--- src/rtl/memory_arbiter_if.sv ---
// ============================================================================
// Module  : memory_arbiter_if
// Brief   : Requester and RAM-side signal bundle for memory_arbiter.
// Rev     : 1.0
// ============================================================================
`default_nettype none

interface memory_arbiter_if;
   logic        iREN;
   logic [31:0] iaddr;
   logic        dREN;
   logic        dWEN;
   logic [31:0] daddr;
   logic [31:0] dstore;
   logic [1:0]  ramstate;
   logic [31:0] ramload;
   logic        ramREN;
   logic        ramWEN;
   logic [31:0] ramaddr;
   logic [31:0] ramstore;
   logic        iwait;
   logic        dwait;
   logic [31:0] iload;
   logic [31:0] dload;
   logic        ram_err;

   // Arbiter side
   modport slave (
      input  iREN, iaddr, dREN, dWEN, daddr, dstore, ramstate, ramload,
      output ramREN, ramWEN, ramaddr, ramstore, iwait, dwait, iload, dload, ram_err
   );

   // Requester / RAM side
   modport master (
      output iREN, iaddr, dREN, dWEN, daddr, dstore, ramstate, ramload,
      input  ramREN, ramWEN, ramaddr, ramstore, iwait, dwait, iload, dload, ram_err
   );
endinterface

`default_nettype wire

--- src/rtl/memory_arbiter.sv ---
// ============================================================================
// Module  : memory_arbiter
// Brief   : Two-requester RAM arbiter, data priority with instruction anti-starvation.
// Rev     : 1.0
// ============================================================================
`default_nettype none

module memory_arbiter #(
   parameter int STARVE_LIMIT = 4
) (
   input  logic             clk,
   input  logic             rst,
   memory_arbiter_if.slave  bus
);

   localparam int           c_CNT_W      = $clog2(STARVE_LIMIT + 1);
   localparam logic [1:0]   c_IDLE       = 2'd0;
   localparam logic [1:0]   c_DGRANT     = 2'd1;
   localparam logic [1:0]   c_IGRANT     = 2'd2;
   localparam logic [1:0]   c_RAM_ACCESS = 2'd2;
   localparam logic [1:0]   c_RAM_ERROR  = 2'd3;
   localparam logic [c_CNT_W-1:0] c_LIMIT = c_CNT_W'(STARVE_LIMIT);

   logic [1:0]         r_state;
   logic [1:0]         w_state_nxt;
   logic [c_CNT_W-1:0] r_starve_cnt;
   logic [c_CNT_W-1:0] w_starve_nxt;
   logic [31:0]        r_addr;
   logic [31:0]        r_store;
   logic               r_wen;
   logic               w_grant;
   logic               w_access;
   logic               w_error;
   logic               w_dwin;
   logic               w_iwin;
   logic               w_idone;
   logic               w_ddone;

   assign w_grant  = (r_state == c_DGRANT) || (r_state == c_IGRANT);
   assign w_access = w_grant && (bus.ramstate == c_RAM_ACCESS);
   assign w_error  = w_grant && (bus.ramstate == c_RAM_ERROR);
   assign w_idone  = (r_state == c_IGRANT) && w_access;
   assign w_ddone  = (r_state == c_DGRANT) && w_access;

   // Data wins unless instruction has waited out STARVE_LIMIT data grants
   assign w_dwin = (r_state == c_IDLE) && (bus.dREN || bus.dWEN)
                   && !(bus.iREN && (r_starve_cnt == c_LIMIT));
   assign w_iwin = (r_state == c_IDLE) && !w_dwin && bus.iREN;

   always_comb begin
      w_state_nxt = r_state;
      case (r_state)
         c_IDLE: begin
            if (w_dwin)
               w_state_nxt = c_DGRANT;
            else if (w_iwin)
               w_state_nxt = c_IGRANT;
         end
         c_DGRANT, c_IGRANT: begin
            if (w_access || w_error)
               w_state_nxt = c_IDLE;
         end
         default: w_state_nxt = c_IDLE;
      endcase
   end

   always_comb begin
      w_starve_nxt = r_starve_cnt;
      if (w_ddone) begin
         if (!bus.iREN)
            w_starve_nxt = '0;
         else if (r_starve_cnt != c_LIMIT)
            w_starve_nxt = r_starve_cnt + c_CNT_W'(1);
      end else if (w_idone) begin
         w_starve_nxt = '0;
      end
   end

   always_ff @(posedge clk or posedge rst) begin
      if (rst) begin
         r_state      <= c_IDLE;
         r_starve_cnt <= '0;
         r_addr       <= '0;
         r_store      <= '0;
         r_wen        <= 1'b0;
      end else begin
         r_state      <= w_state_nxt;
         r_starve_cnt <= w_starve_nxt;
         if (w_dwin) begin
            r_addr  <= bus.daddr;
            r_store <= bus.dstore;
            r_wen   <= bus.dWEN;
         end else if (w_iwin) begin
            r_addr  <= bus.iaddr;
            r_store <= '0;
            r_wen   <= 1'b0;
         end
      end
   end

   // RAM side is driven purely from latched state so requesters may change freely
   assign bus.ramREN   = (r_state == c_IGRANT) || ((r_state == c_DGRANT) && !r_wen);
   assign bus.ramWEN   = (r_state == c_DGRANT) && r_wen;
   assign bus.ramaddr  = r_addr;
   assign bus.ramstore = r_store;

   assign bus.iwait   = !w_idone;
   assign bus.dwait   = !w_ddone;
   assign bus.iload   = w_idone ? bus.ramload : 32'h0;
   assign bus.dload   = w_ddone ? bus.ramload : 32'h0;
   assign bus.ram_err = w_error;

endmodule

`default_nettype wire

--- src/flat_wrapper.sv ---
// flat-port wrapper written by rule: the top's interface ports become plain ports
module memory_arbiter_flat 
#(
   parameter int STARVE_LIMIT = 4
)
  (clk, rst, bus_iREN, bus_iaddr, bus_dREN, bus_dWEN, bus_daddr, bus_dstore, bus_ramstate, bus_ramload, bus_ramREN, bus_ramWEN, bus_ramaddr, bus_ramstore, bus_iwait, bus_dwait, bus_iload, bus_dload, bus_ram_err);
  memory_arbiter_if bus_i ();
  input  logic clk;
  input  logic rst;
  input wire logic [$bits(bus_i.iREN)-1:0] bus_iREN;
  input wire logic [$bits(bus_i.iaddr)-1:0] bus_iaddr;
  input wire logic [$bits(bus_i.dREN)-1:0] bus_dREN;
  input wire logic [$bits(bus_i.dWEN)-1:0] bus_dWEN;
  input wire logic [$bits(bus_i.daddr)-1:0] bus_daddr;
  input wire logic [$bits(bus_i.dstore)-1:0] bus_dstore;
  input wire logic [$bits(bus_i.ramstate)-1:0] bus_ramstate;
  input wire logic [$bits(bus_i.ramload)-1:0] bus_ramload;
  output wire logic [$bits(bus_i.ramREN)-1:0] bus_ramREN;
  output wire logic [$bits(bus_i.ramWEN)-1:0] bus_ramWEN;
  output wire logic [$bits(bus_i.ramaddr)-1:0] bus_ramaddr;
  output wire logic [$bits(bus_i.ramstore)-1:0] bus_ramstore;
  output wire logic [$bits(bus_i.iwait)-1:0] bus_iwait;
  output wire logic [$bits(bus_i.dwait)-1:0] bus_dwait;
  output wire logic [$bits(bus_i.iload)-1:0] bus_iload;
  output wire logic [$bits(bus_i.dload)-1:0] bus_dload;
  output wire logic [$bits(bus_i.ram_err)-1:0] bus_ram_err;
  assign bus_i.iREN = bus_iREN;
  assign bus_i.iaddr = bus_iaddr;
  assign bus_i.dREN = bus_dREN;
  assign bus_i.dWEN = bus_dWEN;
  assign bus_i.daddr = bus_daddr;
  assign bus_i.dstore = bus_dstore;
  assign bus_i.ramstate = bus_ramstate;
  assign bus_i.ramload = bus_ramload;
  assign bus_ramREN = bus_i.ramREN;
  assign bus_ramWEN = bus_i.ramWEN;
  assign bus_ramaddr = bus_i.ramaddr;
  assign bus_ramstore = bus_i.ramstore;
  assign bus_iwait = bus_i.iwait;
  assign bus_dwait = bus_i.dwait;
  assign bus_iload = bus_i.iload;
  assign bus_dload = bus_i.dload;
  assign bus_ram_err = bus_i.ram_err;
  memory_arbiter #(.STARVE_LIMIT(STARVE_LIMIT)) u_core (.clk(clk), .rst(rst), .bus(bus_i));
endmodule
--- config.mk ---
export PLATFORM = ihp-sg13g2
export DESIGN_NAME = memory_arbiter_flat
export DESIGN_NICKNAME = d
export VERILOG_FILES = /design/src/rtl/memory_arbiter_if.sv /design/src/rtl/memory_arbiter.sv /design/src/flat_wrapper.sv
export SDC_FILE = /design/constraint.sdc
export NUM_CORES = 1
export LEC_CHECK = 0
export BUFFER_PORTS_ARGS = -buffer_cell sg13g2_buf_1
export CELL_PAD_IN_SITES_DETAIL_PLACEMENT = 0
export CELL_PAD_IN_SITES_GLOBAL_PLACEMENT = 1
export CORE_ASPECT_RATIO = 0.75
export CORE_UTILIZATION = 25
export CTS_BUF_LIST = sg13g2_buf_2 sg13g2_buf_4 sg13g2_buf_8
export DETAILED_ROUTE_END_ITERATION = 8
export GPL_ROUTABILITY_DRIVEN = 0
export PLACE_DENSITY_LB_ADDON = 0.1
export REMOVE_ABC_BUFFERS = 1
export SLEW_MARGIN = 20
export SYNTH_ARGS = -nofsm -noshare
export SYNTH_HDL_FRONTEND = slang
export SYNTH_SLANG_ARGS = --single-unit
--- constraint.sdc ---
create_clock -name clk -period 1.7 [get_ports clk]
set_input_delay 0.17 -clock clk [delete_from_list [all_inputs] [get_ports clk]]
set_output_delay 0.17 -clock clk [all_outputs]
set_load 0.01 [all_outputs]
--- ihp-sg13g2_excerpts/config.mk ---
# From ihp-sg13g2/config.mk (excerpt)
# A value set with ?= is a default, which the design's own settings replace.
export DONT_USE_CELLS += \
sg13g2_lgcp_1 \
sg13g2_sighold \
sg13g2_slgcp_1 \
sg13g2_dfrbp_2
export MIN_ROUTING_LAYER    ?= Metal2
export MAX_ROUTING_LAYER    ?= Metal5
--- ihp-sg13g2_excerpts/tech.lef ---
# From ihp-sg13g2/lef/sg13g2_tech.lef (excerpt)
LAYER Metal1
  TYPE ROUTING ;
  DIRECTION HORIZONTAL ;
  PITCH 0.42 ;
  WIDTH 0.16 ;
END Metal1
LAYER Metal2
  TYPE ROUTING ;
  DIRECTION VERTICAL ;
  PITCH 0.48 ;
  WIDTH 0.20 ;
END Metal2
LAYER Metal3
  TYPE ROUTING ;
  DIRECTION HORIZONTAL ;
  PITCH 0.42 ;
  WIDTH 0.20 ;
END Metal3
LAYER Metal4
  TYPE ROUTING ;
  DIRECTION VERTICAL ;
  PITCH 0.48 ;
  WIDTH 0.20 ;
END Metal4
LAYER Metal5
  TYPE ROUTING ;
  DIRECTION HORIZONTAL ;
  PITCH 0.42 ;
  WIDTH 0.20 ;
END Metal5
# From ihp-sg13g2/lef/sg13g2_stdcell.lef (excerpt)
SITE CoreSite
  CLASS CORE ;
  SIZE 0.48 BY 3.78 ;
END CoreSite
--- ihp-sg13g2_excerpts/setRC.tcl ---
# From ihp-sg13g2/setRC.tcl (excerpt)
# Resistance in kohm and capacitance in pF, per um of wire. Final timing uses extracted values instead.
set_layer_rc -layer Metal2 -resistance 2.53519E-03 -capacitance 1.69121E-04
set_layer_rc -layer Metal3 -resistance 1.54329E-03 -capacitance 1.82832E-04
set_layer_rc -layer Metal4 -resistance 6.31424E-04 -capacitance 1.66454E-04
set_layer_rc -layer Metal5 -resistance 6.84051E-04 -capacitance 8.57431E-05
set_wire_rc -signal -resistance 2.07259E-03 -capacitance 1.73072E-04
set_wire_rc -clock -resistance 2.48603E-03 -capacitance 1.44812E-04
--- ihp-sg13g2_excerpts/cells.lib ---
/* An excerpt, not the whole library; the values are those that the flow read. Cells: for some kinds
   of gate, the type with the most total area after synthesis of run 1. Some cells of the worst
   setup path after layout of run 1 are included. Some of that path's arcs have their delay table,
   with only the index points near the path's slews and loads. Everything else is left out. */
/* ihp-sg13g2/lib/sg13g2_stdcell_typ_1p20V_25C.lib */
library (sg13g2_stdcell_typ_1p20V_25C) {
  delay_model : table_lookup;
  capacitive_load_unit (1,pf);
  leakage_power_unit : "1pW";
  time_unit : "1ns";
  voltage_unit : "1V";
  nom_temperature : 25;
  nom_voltage : 1.2;
  operating_conditions (sg13g2_stdcell_typ_1p20V_25C) {
    process : 1;
    temperature : 25;
    voltage : 1.2;
  }
  lu_table_template (TIMING_DELAY_7x7ds1) {
    variable_1 : input_net_transition;
    variable_2 : total_output_net_capacitance;
  }
  cell (sg13g2_and2_1) {
    area : 9.072;
    cell_leakage_power : 137.61;
    pin (X) {
      direction : "output";
      function : "(A*B)";
    }
    pin (A) {
      direction : "input";
      capacitance : 0.00254256;
    }
    pin (B) {
      direction : "input";
      capacitance : 0.00253612;
    }
  }
  cell (sg13g2_buf_1) {
    area : 7.2576;
    pin (X) {
      direction : "output";
      function : "A";
      timing () {
        related_pin : "A";
        timing_sense : positive_unate;
        timing_type : combinational;
        cell_rise (TIMING_DELAY_7x7ds1) {
          index_1 ("0.0186, 0.0966, 0.174");
          index_2 ("0.001, 0.0234, 0.039");
          values ( \
            "0.0497009, 0.115315, 0.158891", \
            "0.0829743, 0.149228, 0.192875", \
            "0.103788, 0.170779, 0.214343" \
          );
        }
      }
    }
    pin (A) {
      direction : "input";
      capacitance : 0.00226339;
    }
  }
  cell (sg13g2_buf_8) {
    area : 23.5872;
    cell_leakage_power : 692.69;
    pin (X) {
      direction : "output";
      function : "A";
    }
    pin (A) {
      direction : "input";
      capacitance : 0.00856578;
    }
  }
  cell (sg13g2_dfrbpq_1) {
    area : 48.9888;
    cell_leakage_power : 510.516;
    pin (Q) {
      direction : "output";
      function : "IQ";
      timing () {
        related_pin : "CLK";
        timing_sense : non_unate;
        timing_type : rising_edge;
        cell_rise (TIMING_DELAY_7x7ds1) {
          index_1 ("0.0186, 0.0966");
          index_2 ("0.001, 0.0234, 0.039, 0.0648");
          values ( \
            "0.156312, 0.221556, 0.264872, 0.336742", \
            "0.193883, 0.259702, 0.303134, 0.374646" \
          );
        }
      }
    }
    pin (CLK) {
      direction : "input";
      capacitance : 0.00276968;
    }
    pin (D) {
      direction : "input";
      capacitance : 0.00141962;
    }
    pin (RESET_B) {
      direction : "input";
      capacitance : 0.00508666;
    }
    ff (IQ,IQN) {
      clear : "RESET_B'";
      clocked_on : "CLK";
      next_state : "D";
    }
  }
  cell (sg13g2_mux2_1) {
    area : 18.144;
    cell_leakage_power : 246.339;
    pin (X) {
      direction : "output";
      function : "(!S*A0)+(S*A1)";
    }
    pin (A0) {
      direction : "input";
      capacitance : 0.00278055;
    }
    pin (A1) {
      direction : "input";
      capacitance : 0.00288461;
    }
    pin (S) {
      direction : "input";
      capacitance : 0.00505031;
    }
  }
  cell (sg13g2_nand2_1) {
    area : 7.2576;
    cell_leakage_power : 81.2456;
    pin (Y) {
      direction : "output";
      function : "!(A*B)";
    }
    pin (A) {
      direction : "input";
      capacitance : 0.00288593;
    }
    pin (B) {
      direction : "input";
      capacitance : 0.00297812;
    }
  }
  cell (sg13g2_nand2b_1) {
    area : 9.072;
    pin (Y) {
      direction : "output";
      function : "!(!A_N*B)";
      timing () {
        related_pin : "B";
        timing_sense : negative_unate;
        timing_type : combinational;
        cell_fall (TIMING_DELAY_7x7ds1) {
          index_1 ("0.0966, 0.174");
          index_2 ("0.001, 0.0234");
          values ( \
            "0.0611691, 0.167966", \
            "0.0754259, 0.198831" \
          );
        }
      }
    }
    pin (A_N) {
      direction : "input";
      capacitance : 0.00224218;
    }
    pin (B) {
      direction : "input";
      capacitance : 0.00302537;
    }
  }
  cell (sg13g2_nor2_2) {
    area : 10.8864;
    pin (Y) {
      direction : "output";
      function : "!(A+B)";
      timing () {
        related_pin : "A";
        timing_sense : negative_unate;
        timing_type : combinational;
        cell_rise (TIMING_DELAY_7x7ds1) {
          index_1 ("0.0966, 0.174");
          index_2 ("0.001, 0.0234, 0.039");
          values ( \
            "0.0627281, 0.136898, 0.183051", \
            "0.0745904, 0.16073, 0.209575" \
          );
        }
      }
    }
    pin (A) {
      direction : "input";
      capacitance : 0.00580332;
    }
    pin (B) {
      direction : "input";
      capacitance : 0.00560432;
    }
  }
}
# After elaboration in Yosys (flattened, before gate mapping)
# Cells that the tools add are included.
# word_totals
rom_bits,0
memories,0
register_bits,70
latchBits,0
mem_bits_rw,0
# op_classes
bitwise_logic,0
n_mul,0
n_eq_ne,9
div,0
add_sub_neg,1
reduce_logical,26
muxes,16
shifts,0
order_cmp,0
# ops
cell,n
$mux W32,6
$mux W3,4
$logic_and A1 B1 Y1,11
$eq A2 B2 Y1 const B,3
$mux W2,3
$ne A3 B3 Y1 const B,2
$logic_not A1 Y1,5
$logic_or A1 B1 Y1,4
$pmux W2 S2,1
$reduce_and A2 Y1,2
$reduce_bool A2 Y1,2
$add A3 B1 Y3 const B,1
$eq A3 B3 Y1 const B,1
$ne A3 B1 Y1 const B,1
$eq A2 B1 Y1 const B,1
$logic_not A2 Y1,1
$mux W1,2
$ne A2 B1 Y1 const B,1
$reduce_or A2 Y1,1

# Depth between registers and ports, before layout
# Gate-level depths: netlist of run 1.
# logic_depth
word_depth,10
mapped_depth,7

# Least setup slack after synthesis of run 1
# Ideal clock, no wire load.
# synth_timing
kind,register to register
from,reg u_core.r_state[0]
to,reg u_core.r_addr[24] (netlist: u_core.bus.ramaddr[24])
stages_incl_launch_ff,6
setup_time_ns,0.123
path_buffers,2
synth_period_minus_slack_ns,0.967
t_arrival_ns,0.844
setup_slack_ns,0.733
cell_sequence,dfrbpq_1 > or2_1 > a221oi_1 > buf_8 > buf_16 > mux2_2
# synth_between
elab_chain_len,7
# synth_rtl
item,line,source
"start, declared",memory_arbiter.sv:24,logic [1:0] r_state;
"start signal, assigned",memory_arbiter.sv:81,r_state <= c_IDLE;
"start signal, assigned",memory_arbiter.sv:87,r_state <= w_state_nxt;
$logic_not A2 Y1 (*),"memory_arbiter.sv:46, memory_arbiter.sv:48",
$logic_and A1 B1 Y1,memory_arbiter.sv:46,assign w_dwin = (r_state == c_IDLE) && (bus.dREN || bus.dWEN)
$logic_and A1 B1 Y1,memory_arbiter.sv:47,&& !(bus.iREN && (r_starve_cnt == c_LIMIT));
$logic_not A1 Y1,memory_arbiter.sv:48,assign w_iwin = (r_state == c_IDLE) && !w_dwin && bus.iREN;
$logic_and A1 B1 Y1 (2 in a row),memory_arbiter.sv:48,
$reduce_bool A2 Y1 (no source line),n/a,
"end signal, assigned",memory_arbiter.sv:90,r_addr <= bus.daddr;
"end signal, assigned",memory_arbiter.sv:94,r_addr <= bus.iaddr;
"end, declared",memory_arbiter.sv:28,logic [31:0] r_addr;
# Every way passes the cells marked *; elsewhere a longest branch is shown, timed or not.
# A chain may end at the register's enable or synchronous reset.

# Worst setup path in the final report of run 1
# layout_timing
from,reg u_core.r_state[1]
to,out bus_iload[27]
# layout_between
elab_chain_len,5
# layout_rtl
item,line,source
$eq A2 B1 Y1 / $eq A2 B2 Y1 (equally long branches),"memory_arbiter.sv:39, memory_arbiter.sv:42",
$logic_or A1 B1 Y1,memory_arbiter.sv:39,assign w_grant = (r_state == c_DGRANT) || (r_state == c_IGRANT);
$logic_and A1 B1 Y1,memory_arbiter.sv:40,assign w_access = w_grant && (bus.ramstate == c_RAM_ACCESS);
$logic_and A1 B1 Y1 (*),memory_arbiter.sv:42,assign w_idone = (r_state == c_IGRANT) && w_access;
$mux W32 (*),memory_arbiter.sv:109,assign bus.iload = w_idone ? bus.ramload : 32'h0;
"end, declared",flat_wrapper.sv:24,output wire logic [$bits(bus_i.iload)-1:0] bus_iload;
# Marked as above.

# Cells and area after synthesis of run 1, for the excerpt's cell types
# synth_cell_usage
cell,n,area_um2
dfrbpq_1,70,3429.2
mux2_1,58,1052.4
and2_1,65,589.7
nand2_1,59,428.2
buf_8,16,377.4
nand2b_1,4,36.3
buf_1,3,21.8
nor2_2,2,21.8
types not in the excerpt (17),92,981.6
all cells,369,6938.2

# Slew, load and delay along the final worst setup path of run 1
# With extracted wires. A load is pins plus wire; the timer also models wire resistance, so a delay can differ from the table's value at that load.
# layout_path_start
kind,register to output
launch_clk_at_ns,0.2229
# layout_path_arcs
cell,pins,edges,input_wire_delay_ns,input_transition_ns,fanout,load_cap_pF,cell_delay_ns
dfrbpq_1,CLK->Q,rise->rise,0.0000,0.0292,7,0.0294,0.2434
nand2b_1,B->Y,rise->fall,0.0002,0.1250,4,0.0212,0.1678
nor2_2,A->Y,fall->rise,0.0003,0.1424,4,0.0164,0.1256
buf_1,A->X,rise->rise,0.0004,0.0947,8,0.0308,0.1690
buf_1,A->X,rise->rise,0.0005,0.1316,8,0.0287,0.1735
and2_1,B->X,rise->rise,0.0002,0.1231,1,0.0041,0.1187
buf_1,A->X,rise->rise,0.0000,0.0322,1,0.0145,0.0951
# layout_capture
t_arrival_ns,1.3178
required_time_ns,1.5300
setup_slack_ns,0.2122

==> flow_metrics.env, run 1 <==
export IMPL_grt_max_degree=17
export IMPL_area_occupied_by_multi_input_gates_um2=2940
export IMPL_critPathArrivalTime_ns=1.32
export IMPL_height_of_the_die_um=179
export IMPL_clock_latency_ns=0.22
export IMPL_worst_r2r_endpoint="u_core.bus.ramaddr[25]$_DFFE_PP0P_"
export IMPL_synth_avg_cell_area_um2=18.8
export IMPL_sequential_cell_area_um2=3430
export IMPL_path_max_fanout=8
export IMPL_setup_worst_path_end_class="output pin"
export IMPL_max_vdd_ir_drop_mv=9.86
export IMPL_power_density_cell_area_nw_per_um2=622
export IMPL_yosysTopAreaCellShare_pct=49.4
export IMPL_setup_viol_count_final=0
export IMPL_cp_slowest_cell="dfrbpq_1"
export IMPL_n_tap_cell=0
export IMPL_fillCellCount=1816
export IMPL_final_hold_violation_count=0
export IMPL_i_o_pin_count=268
export IMPL_post_cts_hold_buffer_count=0
export IMPL_netlist_area_um2=6940
export IMPL_post_synth_main_area_contributors="dfrbpq_1 (49%), mux2_1 (15%), and2_1 (8.5%)"
export IMPL_min_delay_start="bus_dstore[16]"
export IMPL_grt_antenna_before_repair=0
export IMPL_yosysSeqAreaShare_pct=49.4
export IMPL_fp_row_count=37
export IMPL_final_max_slew_viol_count=0
export IMPL_worstMarginPinSlew_ns=0.243
export IMPL_layout_common_cells="buf_1 (310), dfrbpq_1 (70), and2_1 (65), nand2_1 (59), mux2_1 (58)"
export IMPL_cts_post_setup_buffers_inserted=0
export IMPL_dp_hpwl_um=17800
export IMPL_cts_tree="built"
export IMPL_hold_path_class="in -> reg"
export IMPL_r2r_worst_path_cells=5
export IMPL_comb_power_share_pct=24.4
export IMPL_area_delta_synth_final_pct=32.8
export IMPL_cell_internal_pwr_mw=4.37
export IMPL_cell_variety_after_synth=25
export IMPL_fanout_violations=1
export IMPL_grt_overflow=0
export IMPL_path_class="reg -> out"
export IMPL_worst_endpoint_required_ns=1.53
export IMPL_post_route_period_util_pct=87.5
export IMPL_tns_ns=0
export IMPL_max_slew_margin_rel_pct=90.3
export IMPL_die_width_um=227
export IMPL_static_leakage_power_nw=1140
export IMPL_cts_sinks=70
export IMPL_violations="max-fanout violations"
export IMPL_clock_power_share_pct=21.3
export IMPL_power_share_sequential_pct=54.3
export IMPL_finalCriticalPeriod_ns=1.49
export IMPL_initialDrtViolationCount=111
export IMPL_fmaxAchievable_ghz=0.672
export IMPL_max_cap_violations=0
export IMPL_worst_hold_path_endpoint="u_core.bus.ramstore[16]$_DFFE_PP0P_"
export IMPL_outcome="finished with violations"
export IMPL_p_sw_share_pct=23.8
export IMPL_synthDominantAreaCellType="dfrbpq_1"
export IMPL_crit_path_cell_trace="nand2b_1 > nor2_2 > buf_1 > buf_1 > and2_1 > buf_1"
export IMPL_yosysWarningCount=1
export IMPL_cts_htree_levels=4
export IMPL_insertedDiodeCount=0
export IMPL_synth_flop_cell="dfrbpq_1"
export IMPL_clock_tree_buffer_depth=2
export IMPL_nets=818
export IMPL_drt_vias_per_instance=5.02
export IMPL_worst_path_largest_cell_delay_ns=0.24
export IMPL_switching_power_mw=1.36
export IMPL_cts_root_buffer_cell="buf_8"
export IMPL_finish_utilization_pct=34.3
export IMPL_synth_seq_cells=70
export IMPL_min_delay_path_depth=3
export IMPL_synthesized_instance_count=369
export IMPL_route_antenna_remaining_nets=0
export IMPL_drtPass1Iterations=4
export IMPL_clock_skew_final_ns=0.00314
export IMPL_routedWlPerCell_um=29.8
export IMPL_number_of_global_route_vias_before_repair=3893
export IMPL_most_common_cell_on_crit_path="buf_1"
export IMPL_dr_total_vias=3468
export IMPL_cp_start_kind="register"
export IMPL_power_total_mw=5.73
export IMPL_route_final_wire_length_um=20600
export IMPL_groute_usage_overall_pct=6.56
export IMPL_grt_first_pass_wirelength_um=29500
export IMPL_tritoncts_num_buffers=17
export IMPL_layout_drive_gt1_share_pct=6.66
export IMPL_mostFrequentLayoutCell="buf_1"
export IMPL_critical_path_reg2reg_startpoint="u_core.r_state[0]$_DFFE_PP0P_"
export IMPL_coreArea_um2=26900
export IMPL_grt_setup_unrepaired="no"
export IMPL_die_area_um2=40800
export IMPL_worst_setup_hold_path_clk_slew_ns=0.03
export IMPL_drc=0
export IMPL_setup_reg_to_reg_worst_slack_ns=0.37
export IMPL_cts_repair_resize_count=0
export IMPL_port_buffers=267
export IMPL_floorplan_initialDensity_pct=25.8
-- layer usage --
| metal | vias to the layer above | global-route usage [%] | wire (um) | share of wire, % |
|---|---|---|---|---|
| Metal1 | 1908 | - | - | - |
| Metal2 | 1544 | 16.4 | 11700 | 57 |
| Metal3 | 16 | 10.5 | 8830 | 43 |
| Metal4 | 0 | 0 | 74 | 0.36 |
| Metal5 | - | 0 | 0 | 0 |
-- synth_stat cells, drive strengths merged, types with 3 or more instances --
library cell	count
nor2	9
or2	3
o21ai	39
buf	25
inv	8
mux2	65
and2	65
a21oi	4
dfrbpq	70
nand2	69
nand2b	4
-- power groups by stage --
stage	clock (mW)	combinational (mW)	sequential [mW]
detailed placement	0	1.42	3.13
floorplan	0	0.921	3.20
finish	1.22	1.40	3.11
global route	1.33	1.55	3.16
global placement	0	1.43	3.13
CTS	1.26	1.43	3.12
-- registers in the layout, indices dropped and copies added (netlist names) --
register             cells
u_core.r_starve_cnt      3
u_core.bus.ramaddr      32
u_core.r_state           2
u_core.bus.ramstore     32
u_core.r_wen             1
-- cell families (layout without fill, tap and decap cells) --
family                 after synthesis  in the layout  synth area share (%)
and+or+nand+nor                    155            155                  19.0
DFF                                 70             70                  49.4
muxes                               65             65                  17.2
AOI/OAI and AO/OA                   46             46                  6.17
buffers and inverters               33            355                  8.21
-- layout make-up --
cell class	instances	area share (%)
timing repair buffer	320	25.5
multi-input combinational	266	31.9
sequential	70	37.2
inverter	8	0.473
clock buffer	17	4.35
clock inverter	10	0.591
-- critical path: cells and delay by family, from the launching register on --
kind | cells | cell delay, ns
simple gates | 3 | 0.42
buf+inv | 3 | 0.44
flops | 1 | 0.24
-- stage by stage --
step                hold WS (ns)  area (um^2)  worst slack, ns  instances
floorplan                  0.259         6410            -3.02        344
global placement           0.283         8760            0.309        664
detailed placement         0.287         8760            0.254        664
CTS                       0.0796         9210            0.123        691
global route              0.0811         9210          0.00994        691
finish                     0.101         9210            0.212        691
-- worst max path at each step --
stage	start	endpoint	cells past startpoint
floorplan	u_core.r_starve_cnt[0]$_DFFE_PP0P_	u_core.bus.ramaddr[24]$_DFFE_PP0P_	3
global placement	bus_iREN	u_core.bus.ramaddr[26]$_DFFE_PP0P_	6
detailed placement	bus_iREN	u_core.bus.ramaddr[25]$_DFFE_PP0P_	6
CTS	u_core.r_state[0]$_DFFE_PP0P_	bus_dload[15]	6
global route	u_core.r_state[1]$_DFFE_PP0P_	bus_iload[3]	6
finish	u_core.r_state[1]$_DFFE_PP0P_	bus_iload[27]	6
(Power assumes the default switching activity.)
==> inputs of run 2 (changes only) <==
==> constraint.sdc (replaced) <==
create_clock -name clk -period 1.9 [get_ports clk]
set_input_delay 0.19 -clock clk [delete_from_list [all_inputs] [get_ports clk]]
set_output_delay 0.19 -clock clk [all_outputs]
set_load 0.01 [all_outputs]
==> run 2 against run 1 <==
The flow still finishes with violations (max-fanout violations). Non-clock buffer count is 2 higher. Sequential power decreased by 11%. Final cell count grew 0.29%. Worst hold slack gained 0.017 ns. Register-to-register slack gained 0.17 ns. First-iteration DRC count decreased by 9.9%. Worst setup slack gained 0.046 ns. Clock skew about the same. Cell area increased by 0.24%. Combinational power fell by 11%. Largest power group unchanged. Highest routed layer is now Metal5.
==> flow_metrics.env, run 2 (synthesis gave the netlist of run 1 again) <==
export IMPL_outcome="finished with violations"
export IMPL_violations="max-fanout violations"
export IMPL_area_delta_synth_final_pct=33.1
export IMPL_insertedDiodeCount=0
export IMPL_grt_max_degree=17
export IMPL_coreArea_um2=26900
export IMPL_die_area_um2=40800
export IMPL_power_share_sequential_pct=54.3
export IMPL_layout_drive_gt1_share_pct=6.49
export IMPL_max_vdd_ir_drop_mv=10.6
export IMPL_area_occupied_by_multi_input_gates_um2=2940
export IMPL_grt_antenna_before_repair=0
export IMPL_cts_htree_levels=4
export IMPL_most_common_cell_on_crit_path="buf_1"
export IMPL_cts_root_buffer_cell="buf_8"
export IMPL_worstMarginPinSlew_ns=0.275
export IMPL_setup_worst_path_end_class="output pin"
export IMPL_path_class="reg -> out"
export IMPL_drtPass1Iterations=4
export IMPL_die_width_um=227
export IMPL_fmaxAchievable_ghz=0.609
export IMPL_worst_path_dominant_cell_family="simple AND/OR/NAND/NOR gates"
export IMPL_grt_setup_unrepaired="no"
export IMPL_finalCriticalPeriod_ns=1.64
export IMPL_setup_reg_to_reg_worst_slack_ns=0.54
export IMPL_dp_hpwl_um=17400
export IMPL_timing_critical_path_buf_inv=3
export IMPL_comb_power_share_pct=24.4
export IMPL_dr_total_vias=3527
export IMPL_number_of_global_route_vias_before_repair=3942
export IMPL_clock_skew_final_ns=0.00328
export IMPL_max_slew_margin_rel_pct=89.0
export IMPL_cell_internal_pwr_mw=3.91
export IMPL_tritoncts_num_buffers=17
export IMPL_i_o_pin_count=268
export IMPL_sequential_cell_area_um2=3430
export IMPL_final_hold_worst_slack_ns=0.118
export IMPL_routedWlPerCell_um=29.2
export IMPL_post_route_period_util_pct=86.4
export IMPL_cts_sinks=70
export IMPL_hold_path_class="in -> reg"
export IMPL_min_delay_start="bus_dstore[18]"
export IMPL_clock_latency_ns=0.23
export IMPL_nets=820
export IMPL_cts_post_setup_buffers_inserted=0
export IMPL_worst_endpoint_required_ns=1.71
export IMPL_n_tap_cell=0
export IMPL_worst_setup_hold_path_clk_slew_ns=0.03
export IMPL_setup_viol_count_final=0
export IMPL_cp_start_kind="register"
export IMPL_drc=0
export IMPL_groute_usage_overall_pct=6.53
export IMPL_metal4_usage_pct=0
export IMPL_cp_slowest_cell="nor2_1"
export IMPL_drt_vias_per_instance=5.09
export IMPL_p_sw_share_pct=23.6
export IMPL_fp_row_count=37
export IMPL_path_max_fanout=8
export IMPL_cts_tree="built"
export IMPL_max_cap_violations=0
export IMPL_fillCellCount=1830
export IMPL_grt_overflow=0
export IMPL_worst_path_largest_cell_delay_ns=0.27
export IMPL_global_route_usage_metal2_pct=16.2
export IMPL_static_leakage_power_nw=1130
export IMPL_final_max_slew_viol_count=0
export IMPL_worst_r2r_endpoint="u_core.bus.ramaddr[7]$_DFFE_PP0P_"
export IMPL_min_delay_path_depth=3
export IMPL_switching_power_mw=1.21
export IMPL_clock_power_share_pct=21.2
export IMPL_final_hold_violation_count=0
export IMPL_critPathArrivalTime_ns=1.45
export IMPL_layout_common_cells="buf_1 (313), dfrbpq_1 (70), and2_1 (65), nand2_1 (59), mux2_1 (58)"
export IMPL_worst_hold_path_endpoint="u_core.bus.ramstore[18]$_DFFE_PP0P_"
export IMPL_port_buffers=267
export IMPL_critical_path_reg2reg_startpoint="u_core.r_starve_cnt[0]$_DFFE_PP0P_"
export IMPL_route_final_wire_length_um=20300
export IMPL_busiest_layer="Metal2"
export IMPL_crit_path_cell_trace="nand2b_1 > nor2_1 > buf_1 > buf_1 > and2_1 > buf_1"
export IMPL_finish_utilization_pct=34.4
export IMPL_height_of_the_die_um=179
export IMPL_fanout_violations=1
export IMPL_mostFrequentLayoutCell="buf_1"
export IMPL_power_density_cell_area_nw_per_um2=554
export IMPL_cts_repair_resize_count=0
export IMPL_r2r_worst_path_cells=6
export IMPL_metal3_track_usage_gr_pct=10.5
export IMPL_post_cts_hold_buffer_count=0
export IMPL_route_antenna_remaining_nets=0
export IMPL_floorplan_initialDensity_pct=25.8
export IMPL_clock_tree_buffer_depth=2
export IMPL_grt_first_pass_wirelength_um=29600
export IMPL_initialDrtViolationCount=100
[run 2: cell types whose count changed in the layout (fill, tap and decap cells not counted)]
cell / change
buf_1: +3
buf_2: -1
buf_4: -1
buf_8: +1
[run 2: metal layers]
layer   wire [um]  share of wire [%]  up-vias
Metal1          -                  -     1921
Metal2      11500                 57     1594
Metal3       8690                 43       10
Metal4         52               0.26        2
Metal5          5              0.025        -
[run 2: how the worst max path moves through the flow]
stage,cells after the start,start,end
final,6,u_core.r_state[0]$_DFFE_PP0P_,bus_dload[13]
after global routing,6,u_core.r_state[0]$_DFFE_PP0P_,bus_dload[13]
after CTS,6,u_core.r_state[0]$_DFFE_PP0P_,bus_dload[13]
after detailed placement,7,bus_iREN,u_core.bus.ramaddr[7]$_DFFE_PP0P_
after global placement,7,bus_iREN,u_core.bus.ramaddr[7]$_DFFE_PP0P_
after floorplan,3,u_core.r_starve_cnt[0]$_DFFE_PP0P_,u_core.bus.ramaddr[24]$_DFFE_PP0P_
[run 2: power groups by stage]
stage               Clock [mW]  Combinational (mW)  Sequential, mW
CTS                       1.13                1.29            2.79
global route              1.19                1.39            2.83
global placement             0                1.28            2.80
finish                    1.09                1.25            2.78
floorplan                    0               0.824            2.86
detailed placement           0                1.28            2.80
[run 2: layout make-up]
cell class	count	share of cell area, %
inverters	8	0.472
repair buffers	322	25.6
multi-input cells	266	31.8
clock buffers	17	4.34
clock inverters	10	0.589
flip-flops and latches	70	37.1
[run 2: metrics by stage]
stage / area (um^2) / cells / setup TNS [ns] / power (mW) / setup slack [ns]
4_1_cts: 9240 / 693 / 0 / 5.20 / 0.159
5_1_grt: 9240 / 693 / 0 / 5.40 / 0.0161
3_5_place_dp: 8780 / 666 / 0 / 4.08 / 0.388
6_report: 9240 / 693 / 0 / 5.12 / 0.259
3_3_place_gp: 8770 / 665 / 0 / 4.08 / 0.519
2_1_floorplan: 6410 / 344 / -170.94 / 3.69 / -2.82
[run 2: worst register-to-register path, stage delays in order, from the launching register on]
cell and delay [ns]:
dfrbpq_1 0.24, nor2_1 0.07, a221oi_1 0.21, buf_2 0.19, buf_1 0.19, buf_1 0.16, mux2_1 0.18
